==> config.mk <==
export PLATFORM = asap7
export DESIGN_NAME = uart_tx_frame
export DESIGN_NICKNAME = d
export VERILOG_FILES = /design/src/rtl/uart_pkg.sv /design/src/rtl/uart_tx_frame.sv
export SDC_FILE = /design/constraint.sdc
export NUM_CORES = 1
export LEC_CHECK = 0
export ABC_AREA = 1
export BUFFER_PORTS_ARGS = -buffer_cell BUFx2_ASAP7_75t_R
export CAP_MARGIN = 25
export CORE_MARGIN = 2
export CORE_UTILIZATION = 35
export CORNER = BC
export DETAILED_ROUTE_END_ITERATION = 6
export PLACE_DENSITY_LB_ADDON = 0.1
export SKIP_LAST_GASP = 1
export SYNTH_ARGS = -nofsm -noshare
export SYNTH_HDL_FRONTEND = slang
export SYNTH_SLANG_ARGS = --single-unit
==> constraint.sdc <==
# times in ps, capacitances in fF
create_clock -name i_clock -period 251 [get_ports i_clock]
set_clock_uncertainty 10 [all_clocks]
set_input_delay 37.65 -clock i_clock [delete_from_list [all_inputs] [get_ports i_clock]]
set_output_delay 37.65 -clock i_clock [all_outputs]
set_load 2 [all_outputs]
==> src/rtl/uart_pkg.sv <==
`default_nettype none
// ============================================================================
// Module      : uart_pkg
// Description : Shared types and constants for the UART frame transmitter.
// Revision    : 1.0 - initial release
// ============================================================================
package uart_pkg;

    typedef enum logic [2:0] {
        IDLE   = 3'd0,
        START  = 3'd1,
        DATA   = 3'd2,
        PARITY = 3'd3,
        STOP   = 3'd4
    } uart_state_t;

    localparam logic [1:0] PAR_NONE = 2'b00;
    localparam logic [1:0] PAR_EVEN = 2'b01;
    localparam logic [1:0] PAR_ODD  = 2'b10;

    // Frame length in oversampling ticks, with the same nbits clamping as the transmitter.
    function automatic int frame_ticks(input int n_tick, input int nbits,
                                       input int data_bits_max,
                                       input bit par_en, input bit stop2);
        int nb;
        nb = (nbits == 0 || nbits > data_bits_max) ? data_bits_max : nbits;
        return n_tick * (1 + nb + (par_en ? 1 : 0) + (stop2 ? 2 : 1));
    endfunction

endpackage
`default_nettype wire

==> src/rtl/uart_tx_frame.sv <==
`default_nettype none
// ============================================================================
// Module      : uart_tx_frame
// Description : UART transmitter, one frame per valid/ready handshake with
//               per-frame data length, parity and stop-bit settings.
//               Optional macro UART_TX_PARITY_EN builds the parity support.
// Revision    : 1.0 - initial release
// ============================================================================
module uart_tx_frame
    import uart_pkg::*;
#(
    parameter int DATA_BITS_MAX = 8,
    parameter int N_TICK        = 16
) (
    input  logic                                 i_clock,
    input  logic                                 i_reset_n,
    input  logic                                 i_tick,
    input  logic [DATA_BITS_MAX-1:0]             i_data,
    input  logic                                 i_valid,
    output logic                                 o_ready,
    input  logic [$clog2(DATA_BITS_MAX+1)-1:0]   i_nbits,
    input  logic [1:0]                           i_parity,
    input  logic                                 i_stop2,
    output logic                                 o_tx,
    output logic                                 o_busy,
    output logic                                 o_done
);

    localparam int                c_NB_W      = $clog2(DATA_BITS_MAX + 1);
    localparam int                c_TW        = $clog2(N_TICK);
    localparam logic [c_TW-1:0]   c_TICK_LAST = c_TW'(N_TICK - 1);
    localparam logic [c_NB_W-1:0] c_NB_MAX    = c_NB_W'(DATA_BITS_MAX);

    uart_state_t              r_state;
    logic [c_TW-1:0]          r_tick_cnt;
    logic [c_NB_W-1:0]        r_bit_cnt;
    logic [c_NB_W-1:0]        r_nbits;
    logic [DATA_BITS_MAX-1:0] r_shift;
    logic                     r_stop2;
    logic                     r_tx;
    logic                     r_done;

    logic                     w_accept;
    logic                     w_bit_end;
    logic                     w_last_bit;
    logic [c_NB_W-1:0]        w_nbits_clamped;

    assign o_ready  = (r_state == IDLE);
    assign o_busy   = ~o_ready;
    assign o_tx     = r_tx;
    assign o_done   = r_done;

    assign w_accept        = i_valid && o_ready;
    assign w_bit_end       = i_tick && (r_tick_cnt == c_TICK_LAST);
    assign w_last_bit      = (r_bit_cnt == r_nbits - c_NB_W'(1));
    assign w_nbits_clamped = (i_nbits == '0 || i_nbits > c_NB_MAX) ? c_NB_MAX : i_nbits;

`ifdef UART_TX_PARITY_EN
    logic [1:0] r_par_mode;
    logic       r_par_acc;
    logic       w_par_en;
    logic       w_par_bit;

    assign w_par_en  = (r_par_mode == PAR_EVEN) || (r_par_mode == PAR_ODD);
    // The final data bit is folded in here because the accumulator updates on the same edge.
    assign w_par_bit = r_par_acc ^ r_shift[0] ^ (r_par_mode == PAR_ODD);
`else
    logic w_unused_parity;
    assign w_unused_parity = ^i_parity;
`endif

    always_ff @(posedge i_clock) begin
        r_done <= 1'b0;
        if (!i_reset_n) begin
            r_state    <= IDLE;
            r_tx       <= 1'b1;
            r_tick_cnt <= '0;
            r_bit_cnt  <= '0;
            r_shift    <= '0;
            r_nbits    <= '0;
            r_stop2    <= 1'b0;
`ifdef UART_TX_PARITY_EN
            r_par_mode <= PAR_NONE;
            r_par_acc  <= 1'b0;
`endif
        end else begin
            if (r_state != IDLE && i_tick)
                r_tick_cnt <= w_bit_end ? '0 : r_tick_cnt + c_TW'(1);

            case (r_state)
                IDLE: begin
                    r_tx <= 1'b1;
                    if (w_accept) begin
                        r_shift    <= i_data;
                        r_nbits    <= w_nbits_clamped;
                        r_stop2    <= i_stop2;
`ifdef UART_TX_PARITY_EN
                        r_par_mode <= i_parity;
                        r_par_acc  <= 1'b0;
`endif
                        r_tick_cnt <= '0;
                        r_bit_cnt  <= '0;
                        r_tx       <= 1'b0;
                        r_state    <= START;
                    end
                end
                START: begin
                    if (w_bit_end) begin
                        r_tx    <= r_shift[0];
                        r_state <= DATA;
                    end
                end
                DATA: begin
                    if (w_bit_end) begin
                        r_shift   <= r_shift >> 1;
                        r_bit_cnt <= r_bit_cnt + c_NB_W'(1);
`ifdef UART_TX_PARITY_EN
                        r_par_acc <= r_par_acc ^ r_shift[0];
`endif
                        if (w_last_bit) begin
                            r_bit_cnt <= '0;
`ifdef UART_TX_PARITY_EN
                            if (w_par_en) begin
                                r_tx    <= w_par_bit;
                                r_state <= PARITY;
                            end else
`endif
                            begin
                                r_tx    <= 1'b1;
                                r_state <= STOP;
                            end
                        end else begin
                            r_tx <= r_shift[1];
                        end
                    end
                end
`ifdef UART_TX_PARITY_EN
                PARITY: begin
                    if (w_bit_end) begin
                        r_tx    <= 1'b1;
                        r_state <= STOP;
                    end
                end
`endif
                STOP: begin
                    // The bit counter doubles as the stop-bit index for two-stop frames.
                    if (w_bit_end) begin
                        if (r_stop2 && r_bit_cnt == '0) begin
                            r_bit_cnt <= c_NB_W'(1);
                        end else begin
                            r_bit_cnt <= '0;
                            r_done    <= 1'b1;
                            r_state   <= IDLE;
                        end
                    end
                end
                default: begin
                    r_state    <= IDLE;
                    r_tx       <= 1'b1;
                    r_tick_cnt <= '0;
                    r_bit_cnt  <= '0;
                end
            endcase
        end
    end

endmodule
`default_nettype wire

Word-level counts from Yosys, hierarchy flattened:

Cells that the tools add are included.

* eq/ne operators: 11
* $lt $le $gt $ge: 1
* shift operators: 0
* reduce and logical (&&, ||, !) cells: 17
* div/mod/pow operators: 0
* mux-type cells: 27
* add/subtract/negate cells: 3
* multipliers: 0
* bitwise operators: 3

Operator list (number)
* 4-bit 2-to-1 mux: 8
* 3-bit 2-to-1 mux: 6
* 8-bit 2-to-1 mux: 2
* 4-bit one-hot mux with 4 select lines: 1
* 8-bit one-hot mux with 2 select lines: 1
* 3-bit one-hot mux with 4 select lines: 1
* 2-bit != test, second input constant: 5
* 3-bit AND reduction: 3
* 4-bit by 1-bit adder with 4-bit output, second input constant: 2
* 4-bit zero test: 2
* 4-bit one-hot mux with 2 select lines: 1
* 1-bit 2-to-1 mux: 6
* 6-bit AND reduction: 1
* 4-bit == test: 1
* 4-bit == test, second input constant: 1
* 4-bit > comparator, second input constant: 1
* 1-bit logical AND: 4
* 1-bit one-hot mux with 4 select lines: 1
* 4-bit AND reduction: 1
* 4-bit by 1-bit subtractor with 4-bit output, second input constant: 1
* 3-bit by 1-bit == test with 1-bit output, second input constant: 1
* 3-bit by 2-bit == test with 1-bit output, second input constant: 1
* 3-bit == test, second input constant: 1
* 3-bit zero test: 1
* 7 further kinds: 9

* output and inout bits: 4
* input port bits: 19
* flip-flop bits (word level): 26
* logic and storage cells: 70
* bits in writable memories: 0
* ROM bits: 0
* latch bits: 0
* memories: 0

Depth between registers and ports, before layout:

Gate-level depths: netlist (run 1).

* depth in word-level cells: 6
* gate-level depth with buffers: 10
* gate-level depth less buffers: 9

Worst setup path after synthesis (run 1):

Ideal clock, no wire load.

* path type: reg2reg
* start point: reg r_state[2]
* end point: reg r_bit_cnt[1]
* stages on the path, launching flop included: 9
* period minus slack after synthesis: 200.0 ps
* arrival time: 174.7 ps
* setup time: 15.4 ps
* buffers on the path: 0
* required time: 225.6 ps
* setup slack: 51.0 ps
* path through: DFFHQNx1 > AND2x4 > NAND2x2 > INVx4 > NOR2x2 > OAI21x1 > OAI21x1 > OAI21x1 > NOR2x1

* word-level cells in the longest chain between the ends: 4
* elaborated cells between the ends (all ways): 11
* classes of those cells: eq/ne: 6; mux: 1; bitwise: 1; reduce/logical: 3

Ends and longest elaborated chain
* from (decl): RTL line uart_tx_frame.sv:34 `uart_state_t r_state;`
* from (signal assigned): RTL line uart_tx_frame.sv:75 `r_state <= IDLE;`
* from (signal assigned): RTL line uart_tx_frame.sv:104 `r_state <= START;`
* from (signal assigned): RTL line uart_tx_frame.sv:110 `r_state <= DATA;`
* 3-bit zero test: RTL line uart_tx_frame.sv:48, uart_tx_frame.sv:90
* 1-bit logical AND: RTL line uart_tx_frame.sv:53 `assign w_accept = i_valid && o_ready;`
* 2-bit by 1-bit != test with 1-bit output (no source line)
* 4-bit AND reduction (no source line)
* to (signal assigned): RTL line uart_tx_frame.sv:116 `r_bit_cnt <= r_bit_cnt + c_NB_W'(1);`
* to (signal assigned): RTL line uart_tx_frame.sv:149 `r_bit_cnt <= c_NB_W'(1);`
* to (decl): RTL line uart_tx_frame.sv:36 `logic [c_NB_W-1:0] r_bit_cnt;`

Parallel ways exist; a longest one is shown, timed or not.
A chain may end at the register's enable or synchronous reset.

Worst setup path in the final report (run 1):

* start point: reg r_state[2]
* end point: out o_busy

* word-level cells in the longest chain between the ends: 2

Ends and longest elaborated chain
* 3-bit zero test: RTL line uart_tx_frame.sv:48 `assign o_ready = (r_state == IDLE);`
* 1-bit inverter: RTL line uart_tx_frame.sv:49 `assign o_busy = ~o_ready;`
* to (decl): RTL line uart_tx_frame.sv:25 `output logic o_busy,`

No other way between the ends.

==> impl_metrics.yaml, run 1 <==
cts:
  clk_pin_slew_ps: 34
  clkSinkCount: 26
  hold_buffers: 0
  clk_latency_ps: 38
  cts_setup_buffers: 0
  tritoncts: "done"
  h-tree-depth: 1
  cts_buffers: 3
  cts-root-buf: "BUFx2"
  clk_path_buf_depth: 2
  cts_resized: 0
timing:
  relSlewSlack: 0.767
  setup_violations: 0
  drv_slew: 0
  hold_violations: 0
  finalSetupTns_ps: 0
  setup_ws_ps: 30.3
  rsz0062_at_grt: "false"
  worst_pin_slew_ps: 74.4
  fin_crit_sh: 0.879
  post-route-min-period_ps: 221
  fmax_mhz: 4530
setup_path:
  cp.arrival_ps: 173
  cp_data_required_time_ps: 203
  cp_slowest_cell: "DFFHQNx1"
  endpoint: "o_busy"
  endpoint_kind: "output port"
  crit_path_start: "r_state[2]"
  ff2ff_path_depth: 6
  r2r_slack_ps: 40
  startpoint_type: "flop"
  cpPeakStageDelay_ps: 59
  reg2reg_to: "r_shift[4]"
  critPathKind: "flop to output port"
  cp_max_fo: 6
  worstPathCellList: "AND3x1 > BUFx3 > INVx3 > BUFx2"
  rr_startpoint: "r_state[2]"
place:
  place_congestion: 0.507
  preCtsSetupSlack_ps: 42.8
  post-dp-hpwl_um: 346
  io_buffers: 20
status:
  status: "completed"
global_routing:
  grt_pass1_vias: 1568
  track_usage: 0.0358
  global_route.usage.m3: 0.0658
  grt_pass1_wl_um: 711
  grt_use_m2: 0.0832
  grt_use_m4: 0.0122
  top_usage_layer: "M2"
  overflow: 0
  grt_max_degree: 15
logic_synthesis:
  avgSynthCellArea_um2: 0.121
  synth-seq-cells: 26
  yosys-top-cells-area: "DFFHQNx1, AOI21x1, OAI21x1, AO21x1, NAND2x1"
  synth.most_common_cell: "DFFHQNx1"
  yosysWarnings: 1
  syn_inst: 197
  syn_nets: 216
  synth_top_area_cell: "DFFHQNx1"
  synthArstFlopShare: 0
  netlist_area_um2: 23.9
  post-synth-top-area-fraction: 0.317
  synth_cell_types: 30
  ys_seq_area_frac: 0.317
  ys.flop_type: "DFFHQNx1"
  synthTopCellsByCount: "DFFHQNx1, INVx1, AOI21x1, AO21x1, NAND2x1"
route:
  drt_iter0_drc: 49
  routedWlPerCell_um: 1.56
  antenna_left: 0
  wl_um: 431
  first_pass_iters: 2
  vias: 1591
  vias_per_cell: 5.76
  drcViolationCount: 0
die:
  initial_core_util: 0.360
  rows: 30
  ioPinCount: 23
  core_area_um2: 66.5
  dieArea_um2: 150
  die-height_um: 12.3
  die_x_um: 12.3
finish:
  final_nets: 236
  final_layout_size_suffix_gt1_frac: 0.319
  antennaDiodeCount: 0
  area_growth_syn_to_layout_pct: 13.0
  seq_area_um2: 7.58
  num-fill-cells: 355
  multiInputGateArea_um2: 14.2
job:
  maxCapViolCount: 0
power_and_ir_drop:
  p_leak_uw: 0.0153
  irDropWorstVdd_v: 0.00471
  power_density_mw_per_mm2: 28600
min_path:
  hp-class: "input port to flop"
==> power by group <==
part | switching [uW] | internal (uW)
Clock | 48.8 | 26.0
Sequential | 49.6 | 229
Combinational | 243 | 177
==> cells by family (layout without fill, tap and decap cells) <==
| family | count (synthesis) | count (layout) | synth area share |
|---|---|---|---|
| compound gates | 68 | 68 | 0.314 |
| buf+inv | 38 | 57 | 0.0896 |
| simple gates | 59 | 59 | 0.239 |
| xor+xnor | 6 | 6 | 0.0402 |
| flops | 26 | 26 | 0.317 |
==> worst min path at each step <==
stage | cells after the start | startpoint | slack (ps) | endpoint
2_1_floorplan | 1 | r_shift[2] | 25 | r_shift[2]
3_3_place_gp | 1 | r_shift[2] | 26 | r_shift[2]
3_5_place_dp | 1 | r_shift[2] | 26 | r_shift[2]
4_1_cts | 3 | i_nbits[0] | 11 | r_nbits[3]
5_1_grt | 3 | i_stop2 | 10 | r_stop2
6_report | 3 | i_stop2 | 12 | r_stop2
==> cell type report <==
cell class / count / share of cell area
sequential: 26 / 0.280
tap: 60 / 0.0647
inverter: 30 / 0.0539
timing repair buffer: 23 / 0.0636
multi-input combinational: 133 / 0.525
clock buffer: 4 / 0.0124
==> sequential cells by signal, indices dropped and copies added (netlist names) <==
name / count
r_state: 3
r_nbits: 4
o_tx: 1
r_stop2: 1
r_bit_cnt: 4
r_tick_cnt: 4
r_shift: 8
o_done: 1
==> through the flow <==
step | hold slack [ps] | cells | util | area (um^2) | power, uW
CTS | 10.8 | 276 | 0.407 | 27.0 | 780
detailed placement | 25.9 | 272 | 0.402 | 26.7 | 708
floorplan | 24.8 | 197 | - | 23.9 | 666
global placement | 25.6 | 272 | 0.402 | 26.7 | 702
finish | 12.0 | 276 | 0.407 | 27.0 | 773
global route | 9.97 | 276 | 0.407 | 27.0 | 804
==> critical path: cells and delay by family (launching register included) <==
family | cells | cell delay (ps)
flops | 1 | 59
buf+inv | 3 | 43
simple gates | 1 | 32
==> routing by layer <==
metal,part of all wire,wire length (um)
M7,0,0
M6,0,0
M5,0.063,27
M4,0.056,24
M3,0.45,194
M2,0.43,184
==> layout by cell type (no fill, tap or decap), types with 7 or more instances in the layout <==
master    netlist  final
NAND2x1        16     16
AOI21x1        21     21
OA21x2         10     10
DFFHQNx1       26     26
OAI21x1        15     15
INVx1          24     24
AND3x1          7      7
NOR2x1         12     12
AO21x1         16     16
BUFx2           5     23
AND2x2         11     11
(Power assumes the default switching activity.)
==> run 2: changes to the inputs <==
- ABC_AREA: 1 -> default
- BUFFER_PORTS_ARGS: -buffer_cell BUFx2_ASAP7_75t_R -> default
- DONT_BUFFER_PORTS: default -> 1
==> run 2 against run 1 <==
Area after synthesis down 6.0%. Critical path depth up 2. Critical path type is now flop to flop. Non-clock buffer count down 15. Largest power group is now registers. Utilization down 1.8 points. Fmax up 1.2%.
==> impl_metrics.yaml, run 2 <==
status:
  status: "completed"
route:
  m2Wirelength_um: 178
  antenna_left: 0
  vias_per_cell: 6.18
  wl_um: 430
  drt_iter0_drc: 29
  dr_wl_m4_um: 31
  routedWlPerCell_um: 1.80
  wl_m3_um: 203
  vias: 1476
  first_pass_iters: 3
  drcViolationCount: 0
global_routing:
  grt_max_degree: 19
  grt_pass1_vias: 1393
  overflow: 0
  track_usage: 0.0357
  grt_pass1_wl_um: 685
cts:
  h-tree-depth: 1
  clk_latency_ps: 37
  clk_path_buf_depth: 2
  clk_pin_slew_ps: 34
  tritoncts: "done"
  cts_resized: 0
  hold_buffers: 5
  cts_setup_buffers: 0
  cts-root-buf: "BUFx2"
  cts_buffers: 3
  clkSinkCount: 26
setup_path:
  worstPathCellList: "NAND2x2 > INVx3 > OR3x1 > OR3x1 > XOR2x2 > AND2x4"
  endpoint_kind: "flop"
  cp_slowest_cell: "DFFHQNx1"
  reg2reg_to: "r_tick_cnt[3]"
  cp_data_required_time_ps: 274
  path_delay_family: "simple AND/OR/NAND/NOR gates"
  critPathKind: "flop to flop"
  ff2ff_path_depth: 6
  startpoint_type: "flop"
  crit_path_start: "r_state[0]"
  cp.arrival_ps: 241
  cpPeakStageDelay_ps: 67
  crit_top_cell: "OR3x1"
  rr_startpoint: "r_state[0]"
  worst-path-buf-inv: 1
  cp_max_fo: 11
  r2r_slack_ps: 33
  cp.depth: 6
  endpoint: "r_tick_cnt[3]"
power_and_ir_drop:
  power_density_mw_per_mm2: 13800
  irDropWorstVdd_v: 0.00260
  p_leak_uw: 0.0147
  power.total_uw: 334
finish:
  antennaDiodeCount: 0
  regMostFlops: "r_shift"
  final_cell_mix: "DFFHQNx1, AO21x1, INVx1, AND2x2, NOR2x1"
  final_common_cell: "DFFHQNx1"
  num-fill-cells: 303
  final_layout_size_suffix_gt1_frac: 0.343
  largest_reg_flops: 8
  final_nets: 202
  area_growth_syn_to_layout_pct: 7.39
timing:
  finalSetupTns_ps: 0
  worst_pin_slew_ps: 69.6
  post-route-min-period_ps: 218
  hold_violations: 0
  fmax_mhz: 4590
  hold_ws_ps: 1.22
  fin_crit_sh: 0.869
  setup_violations: 0
  drv_slew: 0
  relSlewSlack: 0.782
  rsz0062_at_grt: "false"
die:
  core_area_um2: 62.2
  rows: 29
  initial_core_util: 0.362
  die-height_um: 12.0
  dieArea_um2: 144
  ioPinCount: 23
  die_x_um: 12.0
logic_synthesis:
  syn_inst: 180
  post-synth-top-area-fraction: 0.337
  ys_seq_area_frac: 0.337
  yosys-top-cells-area: "DFFHQNx1, AO21x1, AND2x2, NOR2x1, AND3x1"
  netlist_area_um2: 22.5
  ys.flop_type: "DFFHQNx1"
  synth_top_area_cell: "DFFHQNx1"
  synth.most_common_cell: "DFFHQNx1"
  synthArstFlopShare: 0
  syn_nets: 199
  yosysWarnings: 1
  synth_cell_types: 30
  synthTopCellsByCount: "DFFHQNx1, AO21x1, AND2x2, INVx1, NOR2x1"
  avgSynthCellArea_um2: 0.125
  synth-seq-cells: 26
min_path:
  hp-class: "input port to flop"
place:
  place_congestion: 0.509
  post-dp-hpwl_um: 316
  io_buffers: 0
job:
  maxCapViolCount: 0
## run 2: changes by cell type after synthesis, moves of 4 or more
cell / previous run / this run
OA211x2: 3 / 9
AO32x1: 0 / 4
AOI21x1: 21 / 2
XOR2x2: 2 / 6
AND5x1: 0 / 4
OR3x1: 1 / 5
INVx1: 24 / 14
AND3x1: 7 / 13
OAI21x1: 15 / 3
NAND2x1: 16 / 11
## run 2: cells by family after synthesis
kind of cell              synth area share
and+or+nand+nor                      0.299
AOI/OAI and AO/OA                    0.230
DFF                                  0.337
buffers and inverters               0.0693
xor gates and xnor gates            0.0642
## run 2: worst min-delay path by stage
stage | startpoint | endpoint | cells after the start
after detailed placement | i_reset_n | o_done | 1
after CTS | i_reset_n | r_state[1] | 1
final | i_reset_n | r_stop2 | 1
after floorplan | r_nbits[3] | r_nbits[3] | 1
after global placement | i_reset_n | r_nbits[1] | 1
after global routing | i_reset_n | r_bit_cnt[2] | 2
## run 2: where the power goes
group          leakage (uW)  total, uW  internal (uW)  switching, uW
registers           0.00421        182            171           11.4
logic                0.0104       87.0           45.0           42.0
clock network      0.000130       64.6           16.5           48.1
## run 2: routing by layer
| metal | global-route usage | part of all wire |
|---|---|---|
| M2 | 0.0777 | 0.41 |
| M3 | 0.0687 | 0.47 |
| M4 | 0.0143 | 0.072 |
| M5 | 0.0133 | 0.040 |
| M6 | 0 | 0 |
| M7 | 0 | 0 |
## run 2: stage by stage
step	utilization	cells	cell area [um^2]	setup WS, ps
after global placement	0.379	231	23.6	31.7
after detailed placement	0.379	231	23.6	29.8
final	0.389	239	24.2	32.9
after floorplan	-	180	22.5	37.9
after CTS	0.389	239	24.2	32.3
after global routing	0.389	239	24.2	25.5
## run 2: layout make-up
class	instances	area [um^2]	share of cell area
Sequential cell	26	7.58	0.314
Tap cell	58	1.69	0.0700
Timing Repair Buffer	8	0.627	0.0260
Multi-Input combinational cell	129	13.4	0.553
Clock buffer	3	0.219	0.00905
Inverter	15	0.685	0.0284
## run 2: worst reg2reg max path, delay by kind of cell (launching register included)
| kind | cells | stage delay, ps |
|---|---|---|
| xor gates and xnor gates | 1 | 27 |
| buffers and inverters | 1 | 11 |
| DFF | 1 | 67 |
| and+or+nand+nor | 4 | 99 |
==> run 3: changes to the inputs <==
- ABC_AREA: default -> 1
- SKIP_CTS_REPAIR_TIMING: default -> 1
==> run 3 against run 2 <==
Clock power grew 9.1%. Clock-buffer cell count is the same. Fmax is 1.8% higher. Highest routed layer unchanged. Via count grew 4.6%. Sequential cell count stayed put. Cell count increased by 9.6%. Global-route usage barely moved. Sequential power increased by 49%. Sequential share of layout area decreased by 2.3 points. Largest cell class unchanged. Power increased by 130%.
==> impl_metrics.yaml, run 3 (synthesis gave the netlist of run 1 again) <==
finish:
  final_nets: 222
  final_cell_mix: "DFFHQNx1, INVx1, AOI21x1"
  largest_reg_flops: 8
  final_layout_size_suffix_gt1_frac: 0.272
  regMostFlops: "r_shift"
  fin_area_um2: 26.1
  area_growth_syn_to_layout_pct: 8.90
  final_common_cell: "DFFHQNx1"
  antennaDiodeCount: 0
  finalNonFillerCells: 262
cts:
  clk_latency_ps: 39
  cts-root-buf: "BUFx2"
  clkSinkCount: 26
  clk_path_buf_depth: 2
  cts_buffers: 3
  h-tree-depth: 1
  clk_pin_slew_ps: 35
  tritoncts: "done"
job:
  maxCapViolCount: 0
timing:
  relSlewSlack: 0.765
  worst_pin_slew_ps: 75.3
  post-route-min-period_ps: 214
  setup_violations: 0
  finalSetupTns_ps: 0
  hold_violations: 0
  fin_crit_sh: 0.854
  rsz0062_at_grt: "false"
  fmax_mhz: 4670
  drv_slew: 0
  setup_ws_ps: 36.7
setup_path:
  cp.arrival_ps: 234
  cp_slowest_cell: "DFFHQNx1"
  path_delay_family: "simple AND/OR/NAND/NOR gates"
  critPathKind: "flop to flop"
  cpPeakStageDelay_ps: 54
  cp_data_required_time_ps: 270
  endpoint_kind: "flop"
  worstPathCellList: "AND3x1 > NAND2x2 > INVx3 > AO21x1 > INVx2 > AOI21x1"
  cp_max_fo: 9
  worst-path-buf-inv: 2
  startpoint_type: "flop"
global_routing:
  grt_pass1_vias: 1502
  grt_max_degree: 16
  track_usage: 0.0359
  grt_pass1_wl_um: 702
  overflow: 0
die:
  core_area_um2: 66.5
  rows: 30
  dieArea_um2: 150
  die_x_um: 12.3
  initial_core_util: 0.360
  die-height_um: 12.3
  ioPinCount: 23
route:
  vias_per_cell: 5.89
  vias: 1544
  antenna_left: 0
  routedWlPerCell_um: 1.66
  first_pass_iters: 2
  wl_um: 435
  drcViolationCount: 0
  drt_iter0_drc: 22
power_and_ir_drop:
  power_density_mw_per_mm2: 29300
  p_leak_uw: 0.0148
  irDropWorstVdd_v: 0.00519
place:
  io_buffers: 0
  place_area_um2: 25.4
  post-dp-hpwl_um: 344
  dp.cells: 253
  preCtsSetupSlack_ps: 39.8
  place_congestion: 0.514
status:
  status: "completed"
min_path:
  hp-class: "input port to flop"
-- run 3: cell count changes in the layout (fill, tap and decap cells not counted), moves of 5 or more --
| cell | before | now |
|---|---|---|
| AOI21x1 | 2 | 21 |
| OAI21x1 | 3 | 15 |
| INVx1 | 14 | 24 |
| AND3x1 | 13 | 7 |
| OA211x2 | 9 | 3 |
| NAND2x1 | 11 | 16 |
-- run 3: area by class of cell --
| cell class | count | area, um^2 |
|---|---|---|
| Clock inverter | 1 | 0.0729 |
| Multi-Input combinational cell | 133 | 14.2 |
| Clock buffer | 3 | 0.219 |
| Timing Repair Buffer | 9 | 0.773 |
| Inverter | 30 | 1.46 |
| Fill cell | 362 | 40.4 |
| Sequential cell | 26 | 7.58 |
| Tap cell | 60 | 1.75 |
-- run 3: metal layers --
layer | global-route usage | routed length [um]
M7 | 0 | 0
M6 | 0 | 0
M5 | 0.0122 | 23
M4 | 0.0151 | 24
M3 | 0.0694 | 208
M2 | 0.0779 | 179
-- run 3: worst register-to-register path, delay by kind of cell (launching register included) --
family | cells | stage delay (ps)
AOI/OAI and AO/OA | 2 | 47
DFF | 1 | 54
and+or+nand+nor | 2 | 56
buffers and inverters | 2 | 40
-- run 3: final timing paths --
check | start | endpoint | slack [ps] | depth (start not counted)
worst min register to register | r_shift[2] | r_shift[2] | 27 | 1
worst max-delay path | r_state[1] | r_shift[4] | 37 | 6
worst min-delay path | i_valid | r_nbits[3] | 2 | 3
worst max register to register | r_state[1] | r_shift[4] | 37 | 6
-- run 3: metrics by stage --
stage                     utilization  hold slack (ps)  power, uW
after CTS                       0.386            -15.8        767
after floorplan                     -             24.8        666
after global routing            0.392            0.348        797
after detailed placement        0.382             26.0        698
final                           0.392             2.00        764
after global placement          0.382             25.5        694
-- run 3: power breakdown --
part	switching, uW	internal [uW]	total (uW)
registers	43.4	229	272
logic	247	175	422
clock network	51.6	18.9	70.5
